## src/rtl/acc_uart_pkg.sv

```systemverilog
// Shared types and constants for the accumulator UART transmitter.
package acc_uart_pkg;
    typedef enum logic [2:0] {IDLE, START, DATA, PARITY, STOP} state_t;

    localparam int   BITS_PER_BYTE  = 8;
    localparam int   BYTES_PER_WORD = 2;
    localparam logic TX_IDLE_LEVEL  = 1'b1;
endpackage

```

## src/rtl/acc_uart_baud.sv

```systemverilog
// Baud divider: bit_tick pulses on the last cycle of every CLKS_PER_BIT window.
// restart clears the count so the next window begins on the following cycle.
module acc_uart_baud #(
    parameter int CLKS_PER_BIT = 16
) (
    input  logic clk,
    input  logic rst,
    input  logic restart,
    output logic bit_tick
);
    localparam int CW = (CLKS_PER_BIT > 1) ? $clog2(CLKS_PER_BIT) : 1;
    localparam logic [CW-1:0] LAST = CW'(CLKS_PER_BIT - 1);

    logic [CW-1:0] cnt;

    always_ff @(posedge clk) begin
        if (rst || restart) begin
            cnt <= '0;
        end else if (cnt == LAST) begin
            cnt <= '0;
        end else begin
            cnt <= cnt + 1'b1;
        end
    end

    assign bit_tick = (cnt == LAST);
endmodule

```

## src/rtl/acc_uart_tx.sv

```systemverilog
// Sends a captured 16-bit accumulator word as two UART frames, low byte first.
// Define ACC_UART_TX_PARITY_EN for 8E1 framing; default build is 8N1.
module acc_uart_tx
    import acc_uart_pkg::*;
#(
    parameter int CLKS_PER_BIT = 16,
    parameter int DATA_W       = 16
) (
    input  logic              clk,
    input  logic              rst,
    input  logic [DATA_W-1:0] acc_in,
    input  logic              acc_valid,
    output logic              acc_ready,
    output logic              tx,
    output logic              busy,
    output logic              done
);
    state_t      state_q, state_d;
    logic [15:0] hold_q, hold_d;
    logic [7:0]  shreg_q, shreg_d;
    logic [2:0]  bit_idx_q, bit_idx_d;
    logic        byte_idx_q, byte_idx_d;
    logic        tx_q, tx_d;
    logic        done_q, done_d;
    logic        capture;
    logic        bit_tick;
    logic [7:0]  cur_byte;

    assign capture  = acc_valid && (state_q == IDLE);
    assign cur_byte = byte_idx_q ? hold_q[15:8] : hold_q[7:0];

    // Restarting on capture aligns the first tick with the end of the start bit.
    acc_uart_baud #(.CLKS_PER_BIT(CLKS_PER_BIT)) u_baud (
        .clk      (clk),
        .rst      (rst),
        .restart  (capture),
        .bit_tick (bit_tick)
    );

    always_comb begin
        state_d    = state_q;
        hold_d     = hold_q;
        shreg_d    = shreg_q;
        bit_idx_d  = bit_idx_q;
        byte_idx_d = byte_idx_q;
        tx_d       = tx_q;
        done_d     = 1'b0;
        case (state_q)
            IDLE: begin
                tx_d = TX_IDLE_LEVEL;
                if (capture) begin
                    hold_d     = acc_in[15:0];
                    byte_idx_d = 1'b0;
                    bit_idx_d  = '0;
                    state_d    = START;
                    tx_d       = 1'b0;
                end
            end
            START: begin
                if (bit_tick) begin
                    shreg_d   = cur_byte;
                    tx_d      = cur_byte[0];
                    bit_idx_d = '0;
                    state_d   = DATA;
                end
            end
            DATA: begin
                if (bit_tick) begin
                    bit_idx_d = bit_idx_q + 1'b1;
                    shreg_d   = shreg_q >> 1;
                    if (bit_idx_q == 3'(BITS_PER_BYTE - 1)) begin
`ifdef ACC_UART_TX_PARITY_EN
                        state_d = PARITY;
                        tx_d    = ^cur_byte;
`else
                        state_d = STOP;
                        tx_d    = TX_IDLE_LEVEL;
`endif
                    end else begin
                        tx_d = shreg_q[1];
                    end
                end
            end
`ifdef ACC_UART_TX_PARITY_EN
            PARITY: begin
                if (bit_tick) begin
                    state_d = STOP;
                    tx_d    = TX_IDLE_LEVEL;
                end
            end
`endif
            STOP: begin
                if (bit_tick) begin
                    // Second byte's start bit follows with no idle gap.
                    if (byte_idx_q == 1'(BYTES_PER_WORD - 1)) begin
                        state_d = IDLE;
                        done_d  = 1'b1;
                        tx_d    = TX_IDLE_LEVEL;
                    end else begin
                        byte_idx_d = 1'b1;
                        state_d    = START;
                        tx_d       = 1'b0;
                    end
                end
            end
            default: begin
                state_d = IDLE;
                tx_d    = TX_IDLE_LEVEL;
            end
        endcase
    end

    always_ff @(posedge clk) begin
        if (rst) begin
            state_q    <= IDLE;
            hold_q     <= '0;
            shreg_q    <= '0;
            bit_idx_q  <= '0;
            byte_idx_q <= 1'b0;
            tx_q       <= TX_IDLE_LEVEL;
            done_q     <= 1'b0;
        end else begin
            state_q    <= state_d;
            hold_q     <= hold_d;
            shreg_q    <= shreg_d;
            bit_idx_q  <= bit_idx_d;
            byte_idx_q <= byte_idx_d;
            tx_q       <= tx_d;
            done_q     <= done_d;
        end
    end

    assign tx        = tx_q;
    assign done      = done_q;
    assign busy      = (state_q != IDLE);
    assign acc_ready = !busy;
endmodule

```

## config.mk

```make
export PLATFORM = asap7
export DESIGN_NAME = acc_uart_tx
export DESIGN_NICKNAME = d
export VERILOG_FILES = /design/src/rtl/acc_uart_pkg.sv /design/src/rtl/acc_uart_baud.sv /design/src/rtl/acc_uart_tx.sv
export SDC_FILE = /design/constraint.sdc
export NUM_CORES = 1
export LEC_CHECK = 0
export BUFFER_PORTS_ARGS = -buffer_cell BUFx2_ASAP7_75t_R
export CAP_MARGIN = 10
export CORE_MARGIN = 2
export CORE_UTILIZATION = 50
export CORNER = TC
export CTS_CLUSTER_SIZE = 16
export DETAILED_ROUTE_END_ITERATION = 8
export GPL_ROUTABILITY_DRIVEN = 0
export PLACE_DENSITY = 0.77
export SYNTH_ARGS = -nofsm -noshare
export SYNTH_HDL_FRONTEND = slang
export SYNTH_SLANG_ARGS = --single-unit
```

## constraint.sdc

```tcl
# times in ps, capacitances in fF
create_clock -name clk -period 240 [get_ports clk]
set_input_delay 0 -clock clk [delete_from_list [all_inputs] [get_ports clk]]
set_output_delay 0 -clock clk [all_outputs]
set_load 5 [all_outputs]
```

==> results.md, run 1 <==
* Worst min-delay path category: in -> reg
* Post-synth cell types at 30
* Sw Share at 0.340
* Clock Latency Late Sink at about 53 ps
* Finished Cell Area at 33.6 µm²
* Worst hold path depth at 4
* Dpl cell area at roughly 30 µm²
* Global-route wire length before repair at approximately 840 µm
* Synth Cell Area at ~26 µm²
* Final hold slack at 6.34 ps
* Worst path slowest cell: DFFHQNx1
* CTS H-tree lvls at 2
* Die area at 126 µm²
* Highest Clock Rate at 3.97 GHz
* CP Buf/Inv Count at 1
* Place WS at -8.12 ps
* Clock Sinks at 36
* CP Depth at 6
* Clock share of power at 0.141
* Crit path kind: reg -> reg
* Arr. time, crit path at 295 ps
* Switch Pwr at about 0.23 mW
* PortBufs at 22
* Drt total wl at a little over 500 µm
* Worst-Margin Slew at around 110 ps
* Most frequent cells in the layout: BUFx2, DFFHQNx1, OA211x2
* WP data required at ~280 ps
* Post-Route Utilization at 0.671
* Reg clk slew, reported paths at between 30 and 40 ps
* Max Slew Vio Count at 0
* P_leak at about 32 nW
* Synth warn at 1
* Vias/cell at roughly 6.1
* Number of max-cap violations at 0
* CP Max Fanout at 3
* Max VDD drop at 0.00344 V
* Path depth of the worst reg2reg path at 6
* Syn Nets at 226
* DR DRC count at 0
* Iteration-0 DRC Markers at 50
* Failing checks: negative setup slack
* DIE WIDTH at roughly 11 µm
* Ports at 23
* Seq pwr share at 0.388
* Pint at 0.438 mW
* Max Buffers Root-to-Sink at 2
* Top cell type's share of synthesized area at 0.401
* Clock root cell: BUFx2
* RSZ-0062 raised after global routing: true
* Site row count at 26
* CTS tree: done
* Vias at approximately 2000
* Fin crit period at about 250 ps
* Layout fillers at about 240
* CTS Buf Count at 5
* Setup TNS at -65.4 ps
* Gr ovfl total at 0
* Area leader, netlist: DFFHQNx1
* # setup viols final at 9
* Initial Util at 0.523
* Die height at approximately 11 µm
* Slowest Stage Delay on Critical Path at 64 ps
* Number of global-route vias before repair at approximately 1900
* Pin count of the biggest net entering global routing at 18
* GRT Overall Usage at 0.0498
* Status: finished with violations
* Fraction of layout cells with a size suffix above 1 at 0.560
* Post-Syn Instances at roughly 210
* Critical path startpoint category: register
* CP Cell Sequence: BUFx3, XNOR2x2, OR3x1, NAND2x1, AND5x1, OR3x2
* Crit-path leading delay family: simple AND/OR/NAND/NOR gates
* Tcrit/Tclk final at 1.05
* CP Capture Type: register
* Most common cell after layout, fill and taps aside: BUFx2
* Hpwl dp at about 340 µm
* Drt wl/cell at ~1.5 µm
* Layout Nets at slightly below 300
* Dpl cells at between 200 and 300
* Clock skew at approximately 5 ps
* Synthesis-stage register bit count at 36
* Mean Syn Cell Area at around 0.13 µm²
* Setup ws final at -11.8 ps
* Ant diodes at 0
* Final std cells w/o fill at between 300 and 400
* Antenna-violating nets left at 0
* PnR Total Power at 0.663 mW
* Core area at around 50 µm²
* Pre-antenna DRT Iters at 2
* Sequential area share after synthesis at 0.401
* Combinational Power Share at 0.471
* Final Hold Viols at 0
* Pwr per Cell Area at about 20000 nW/µm²
* Slew HR at 0.651
* Area contributors post-synth: DFFHQNx1, OA211x2, NAND2x1, INVx1, AO21x1
* Area grow syn2layout at 28.3%
-- sequential cells by signal, summed over array words and instances, names as in the netlist --
register / count
hold_q: 16
shreg_q: 7
u_baud.cnt: 4
bit_idx_q: 3
state_q: 3
byte_idx_q: 1
done: 1
tx: 1
-- cell type report --
cell class | instances | area (µm²) | area share
clock inverters | 1 | 0.102 | 0.00304
clock buffers | 7 | 0.510 | 0.0152
flip-flops and latches | 36 | 10.5 | 0.313
well taps | 52 | 1.52 | 0.0452
repair buffers | 80 | 6.55 | 0.195
inverters | 26 | 1.14 | 0.0339
multi-input cells | 127 | 13.2 | 0.394
-- cells by family (layout without fill, tap and decap cells) --
| logic type | Yosys count | after routing | share of synthesized area |
|---|---|---|---|
| compound gates | 55 | 55 | 0.238 |
| xor+xnor | 3 | 3 | 0.0184 |
| buf+inv | 44 | 114 | 0.0998 |
| flops | 36 | 36 | 0.401 |
| simple gates | 69 | 69 | 0.242 |
-- repair_timing --
item | 4_1_cts | 5_1_grt
setup endpoints to repair | 8 | 25
hold buffers | 28 | 0
setup buffers | 3 | 3
endpoints found under the hold margin | 21 | 0
gates cloned | 0 | 1
pin swaps | 1 | 4
resized for setup | 1 | 3
-- power by group through the flow --
stage	clock, mW	combinational (mW)	sequential, mW
2_1_floorplan	0	0.240	0.262
3_3_place_gp	0	0.287	0.265
3_5_place_dp	0	0.287	0.266
4_1_cts	0.0935	0.305	0.257
5_1_grt	0.0990	0.326	0.259
6_report	0.0934	0.312	0.258
-- synthesized netlist by cell type --
cell and count:
NAND2x2 1, DFFHQNx1 36, OA21x2 5, AOI221x1 1
AND4x1 1, BUFx6f 1, AND5x1 1, INVx1 26
NOR2x1 7, NAND3x1 1, NAND2x1 29, BUFx2 11
AND4x2 1, AO221x1 1, OR5x1 1, OR2x2 9
XNOR2x2 1, OR4x2 1, AOI22x1 1, OR3x1 5
AND3x1 5, BUFx3 6, AO21x1 10, OA211x2 34
AND3x2 1, OAI21x1 2, OA33x2 1, AND2x2 4
XOR2x2 2, OR3x2 2
-- worst paths after layout --
kind	from	endpoint	slack [ps]
worst min register to register	tx	tx	70
worst min-delay path	acc_in[2]	hold_q[2]	6
worst max-delay path	state_q[0]	bit_idx_q[2]	-12
worst max register to register	state_q[0]	bit_idx_q[2]	-12
-- worst reg2reg max path: stages, from the launching register on --
cell	delay, ps
DFFHQNx1	64
BUFx3	23
XNOR2x2	33
OR3x1	40
NAND2x1	23
AND5x1	43
OR3x2	18
-- metal layers --
metal | wire (µm) | share of wire | track usage | up-vias
M1 | - | - | - | 837
M3 | 240 | 0.48 | 0.0986 | 91
M5 | 20 | 0.040 | 0.0158 | 0
M6 | 0 | 0 | 0 | 0
M2 | 200 | 0.40 | 0.106 | 1058
M4 | 42 | 0.083 | 0.0221 | 17
M7 | 0 | 0 | 0 | -
Note: power is estimated with default switching activity, not from simulation.
==> run 2, diff against run 1 <==
--- a/config.mk
+++ b/config.mk
@@ -13,7 +13,7 @@
 export CTS_CLUSTER_SIZE = 16
 export DETAILED_ROUTE_END_ITERATION = 8
 export GPL_ROUTABILITY_DRIVEN = 0
-export PLACE_DENSITY = 0.77
+export PLACE_DENSITY = 0.74
 export SYNTH_ARGS = -nofsm -noshare
 export SYNTH_HDL_FRONTEND = slang
 export SYNTH_SLANG_ARGS = --single-unit
==> constraint.sdc (replaced) <==
# times in ps, capacitances in fF
create_clock -name clk -period 303 [get_ports clk]
set_input_delay 0 -clock clk [delete_from_list [all_inputs] [get_ports clk]]
set_output_delay 0 -clock clk [all_outputs]
set_load 5 [all_outputs]
==> run 2 against run 1 <==
Against the previous run:
- wire length down 7.8%
- non-clock buffer count fell by 23
- critical path depth decreased by 1
- final cell count shrank 7.0%
- register-to-register slack better by 38 ps
- clock skew decreased by 0.79 ps
- the run now ends clean
- sequential share of layout area grew 2.3 points
- first-iteration DRC count shrank 32%
- fmax shrank 8.9%
- critical path type unchanged
==> results.md, run 2 (synthesis results as in run 1) <==
* Post-CTS Setup Inserts at 0
* Post-CTS sizing at 0
* Tcrit/Tclk final at 0.912
* M2 Wirelength at 177 µm
* Global-route wire length before repair at between 700 and 800 µm
* Path depth of the worst reg2reg path at 5
* Pwr per Cell Area at around 16000 nW/µm²
* Ant diodes at 0
* Worst R2R Setup Slack at about 27 ps
* Worst-Margin Slew at 169 ps
* Core area at between 50 and 60 µm²
* Crit path kind: reg -> reg
* RSZ-0062 raised after global routing: false
* Finished Cell Area at about 31 µm²
* Worst min-delay path category: in -> reg
* Number of max-cap violations at 0
* Ports at 23
* Hold EP: bit_idx_q[1]
* Clock skew at about 4.4 ps
* Reg-to-reg startpoint: u_baud.cnt[1]
* Status: complete, no violations
* Final std cells w/o fill at about 310
* Dpl cell area at roughly 29 µm²
* Vias/cell at around 6.1
* Critical path startpoint category: register
* WL M3 at roughly 220 µm
* Setup ws final at 26.7 ps
* Reg clk slew, reported paths at ~35 ps
* Die area at 126 µm²
* Worst hold path depth at 5
* Layout Nets at 272
* CTS Buf Count at 5
* Max reg flops at 16
* WP data required at around 340 ps
* GRT Overall Usage at 0.0476
* Final Hold Viols at 0
* Top Registers: hold_q x16, shreg_q x7, u_baud.cnt x4
* Pre-antenna DRT Iters at 2
* Clock Latency Late Sink at roughly 53 ps
* Place WS at roughly 30 ps
* Drt wl/cell at approximately 1.5 µm
* Fin crit period at ~280 ps
* Iteration-0 DRC Markers at 34
* CP Capture Type: register
* Vias at 1877
* Clock root cell: BUFx2
* Most common cell after layout, fill and taps aside: BUFx2
* Final hold slack at 1.07 ps
* Fraction of layout cells with a size suffix above 1 at 0.500
* Post-Route Utilization at 0.624
* Site row count at 26
* Setup TNS at 0 ps
* Routed wl M4 at ~45 µm
* CTS H-tree lvls at 2
* DR DRC count at 0
* R2R Path End: state_q[1]
* Antenna-violating nets left at 0
* PortBufs at 22
* Most frequent cells in the layout: BUFx2, DFFHQNx1, OA211x2
* Die height at 11.2 µm
* Max VDD drop at 0.00295 V
* Dpl cells at about 270
* CP Max Fanout at 5
* Hpwl dp at 326 µm
* Gr ovfl total at 0
* Largest register by flop count: hold_q
* Max Slew Vio Count at 0
* # setup viols final at 0
* Drt total wl at 464 µm
* Max Buffers Root-to-Sink at 2
* Layout fillers at 259
* Area grow syn2layout at 19.3%
* Arr. time, crit path at around 320 ps
* Highest Clock Rate at roughly 3.6 GHz
* Pin count of the biggest net entering global routing at 31
* Initial Util at 0.523
* Number of global-route vias before repair at about 1800
* DIE WIDTH at 11.2 µm
* HP Start: rst
* Clock Sinks at 36
* P_leak at ~27 nW
* PnR Total Power at between 0.4 and 0.5 mW
* CTS tree: done
* Slew HR at 0.472
[run 2: changes by cell type in the layout (fill, tap and decap cells not counted), sizes merged]
cell / previous run / this run
BUF: 87 / 64
[run 2: repair_timing]
action / 4_1_cts / 5_1_grt
hold endpoints to repair: 21 / 0
hold buffers: 27 / 0
endpoints found under the setup margin: 0 / 0
[run 2: power by group]
| group | leakage, nW | total, mW | internal (mW) | switching, mW |
|---|---|---|---|---|
| clock network | 0.691 | 0.0778 | 0.0301 | 0.0477 |
| logic | 18.8 | 0.205 | 0.106 | 0.0994 |
| registers | 8.03 | 0.208 | 0.186 | 0.0222 |
| total | 27.5 | 0.491 | 0.322 | 0.169 |
[run 2: layout make-up]
type	instances	area, µm²	area share
clock buffers	7	0.598	0.0192
clock inverters	1	0.0729	0.00234
inverters	26	1.14	0.0364
multi-input cells	127	13.0	0.418
flip-flops and latches	36	10.5	0.336
well taps	52	1.52	0.0486
repair buffers	57	4.33	0.139
[run 2: per-layer routing]
layer | vias up | track usage | share of wire
M5 | 0 | 0.0175 | 0.045
M3 | 95 | 0.0937 | 0.48
M4 | 21 | 0.0202 | 0.097
M6 | 0 | 0 | 0
M1 | 791 | - | -
M2 | 970 | 0.101 | 0.38
M7 | - | 0 | 0
[run 2: how the worst max path moves through the flow]
stage	end	from
2_1_floorplan	state_q[1]	u_baud.cnt[0]
3_3_place_gp	state_q[1]	u_baud.cnt[1]
3_5_place_dp	state_q[1]	u_baud.cnt[1]
4_1_cts	state_q[1]	u_baud.cnt[1]
5_1_grt	hold_q[10]	state_q[0]
6_report	state_q[1]	u_baud.cnt[1]
[run 2: critical path, stage by stage (launching register included)]
cell      delay (ps)
DFFHQNx1          70
OR4x2             58
OA211x2           48
AOI221x1          31
AND4x1            35
OA21x2            21
==> run 3, diff against run 2 <==
--- a/config.mk
+++ b/config.mk
@@ -8,12 +8,12 @@
 export BUFFER_PORTS_ARGS = -buffer_cell BUFx2_ASAP7_75t_R
 export CAP_MARGIN = 10
 export CORE_MARGIN = 2
-export CORE_UTILIZATION = 50
+export CORE_UTILIZATION = 25
 export CORNER = TC
 export CTS_CLUSTER_SIZE = 16
 export DETAILED_ROUTE_END_ITERATION = 8
 export GPL_ROUTABILITY_DRIVEN = 0
-export PLACE_DENSITY = 0.74
+export PLACE_DENSITY = 0.46
 export SYNTH_ARGS = -nofsm -noshare
 export SYNTH_HDL_FRONTEND = slang
 export SYNTH_SLANG_ARGS = --single-unit
==> run 3 against run 2 <==
Against the previous run:
- combinational power hardly changed
- power hardly changed
- via count is 0.59% higher
- sequential share of layout area fell by 0.78 points
- cell area grew 2.4%
- sequential power hardly changed
- register-to-register slack got worse by 5 ps
- setup slack lost 5.5 ps
- clock skew is 0.35 ps lower
- clock power is 3% lower
- critical path type unchanged
- largest power group unchanged
==> results.md, run 3 (synthesis results as in run 1) <==
* Dpl cell area at roughly 29 µm²
* Fin crit period at 282 ps
* Layout Nets at 275
* GRT Overall Usage at 0.0328
* Clock Sinks at 36
* Antenna-violating nets left at 0
* Vias at around 1900
* Multi-input logic area at 13.0 µm²
* CP Max Fanout at 16
* Ant diodes at 0
* CP Capture Type: register
* Switch Pwr at between 0.15 and 0.2 mW
* Pin count of the biggest net entering global routing at 26
* Register area at approximately 10 µm²
* Status: complete, no violations
* Worst-Margin Slew at 93.3 ps
* Clock Latency Late Sink at 53 ps
* # setup viols final at 0
* Hpwl dp at ~370 µm
* Highest Clock Rate at approximately 3.5 GHz
* Final hold slack at 7.66 ps
* Clock skew at ~4 ps
* DR DRC count at 0
* Slew HR at 0.708
* Max VDD drop at between 0.002 and 0.003 V
* Reg clk slew, reported paths at roughly 34 ps
* WP data required at around 350 ps
* Most frequent cells in the layout: BUFx2, DFFHQNx1, OA211x2
* PortBufs at 22
* Crit path kind: reg -> reg
* Tcrit/Tclk final at 0.930
* Fraction of layout cells with a size suffix above 1 at 0.504
* Gr ovfl total at 0
* Pwr per Cell Area at 15400 nW/µm²
* Post-CTS sizing at 0
* Number of max-cap violations at 0
* Core area at 101 µm²
* Cts hold-fix bufs at 29
* Worst min-delay path category: in -> reg
* DIE WIDTH at between 10 and 15 µm
* Die area at 202 µm²
* Final std cells w/o fill at 330
* Final Hold Viols at 0
* Pint at 0.321 mW
* Global-route wire length before repair at roughly 830 µm
* Top Registers: hold_q x16, shreg_q x7, u_baud.cnt x4
* PnR Total Power at 0.491 mW
* Initial Util at 0.258
* CTS Buf Count at 5
* Drt wl/cell at about 1.6 µm
* CTS tree: done
* Area grow syn2layout at 22.1%
* Largest register by flop count: hold_q
* Ports at 23
* Drt total wl at between 500 and 600 µm
* Pre-antenna DRT Iters at 2
* P_leak at between 20 and 30 nW
* Layout fillers at 492
* Number of global-route vias before repair at 1726
* Iteration-0 DRC Markers at 21
* Vias/cell at around 5.7
* Critical path startpoint category: register
* Finished Cell Area at between 30 and 40 µm²
* Arr. time, crit path at about 330 ps
* Site row count at 37
* Clock root cell: BUFx2
* Max Slew Vio Count at 0
* Clock share of power at 0.154
* Setup TNS at 0 ps
* Most common cell after layout, fill and taps aside: BUFx2
* Max reg flops at 16
* Seq pwr share at 0.426
* Max Buffers Root-to-Sink at 2
* Combinational Power Share at 0.420
* Die height at 14.2 µm
* RSZ-0062 raised after global routing: false
* Dpl cells at ~290
* Sw Share at 0.345
* CTS H-tree lvls at 2
* Post-CTS Setup Inserts at 0
-- run 3: final timing paths --
check | startpoint | end | slack (ps) | cells past startpoint
max | state_q[2] | hold_q[15] | 21 | 5
min | acc_in[5] | hold_q[5] | 8 | 4
max reg2reg | state_q[2] | hold_q[15] | 21 | 5
min reg2reg | u_baud.cnt[3] | u_baud.cnt[3] | 66 | 2
-- run 3: layout make-up --
type	count	area share
clock buffers	7	0.0187
inverters	26	0.0356
multi-input cells	127	0.408
flip-flops and latches	36	0.329
well taps	74	0.0675
repair buffers	60	0.141
-- run 3: layer usage --
| metal | vias up | global-route usage | wire length [µm] |
|---|---|---|---|
| M3 | 58 | 0.0601 | 245 |
| M6 | 0 | 0 | 0 |
| M7 | - | 0 | 0 |
| M5 | 0 | 0.0146 | 27 |
| M1 | 796 | - | - |
| M2 | 1015 | 0.0753 | 232 |
| M4 | 19 | 0.0103 | 28 |
-- run 3: critical path, cell delays in order (launching register included) --
cell	delay [ps]
DFFHQNx1	95
AND3x1	53
NAND2x2	25
BUFx3	38
OR2x2	30
OA211x2	34
-- run 3: power groups by stage --
stage | clock, mW | sequential (mW) | combinational (mW)
floorplan | 0 | 0.208 | 0.184
global placement | 0 | 0.216 | 0.202
detailed placement | 0 | 0.216 | 0.201
CTS | 0.0775 | 0.210 | 0.208
global route | 0.0813 | 0.212 | 0.217
finish | 0.0758 | 0.209 | 0.206
-- run 3: stage by stage --
step                worst slack (ps)  utilization
global route                    11.5        0.315
finish                          21.2        0.315
floorplan                       32.8            -
CTS                             20.8        0.315
global placement                17.4        0.288
detailed placement              19.7        0.288
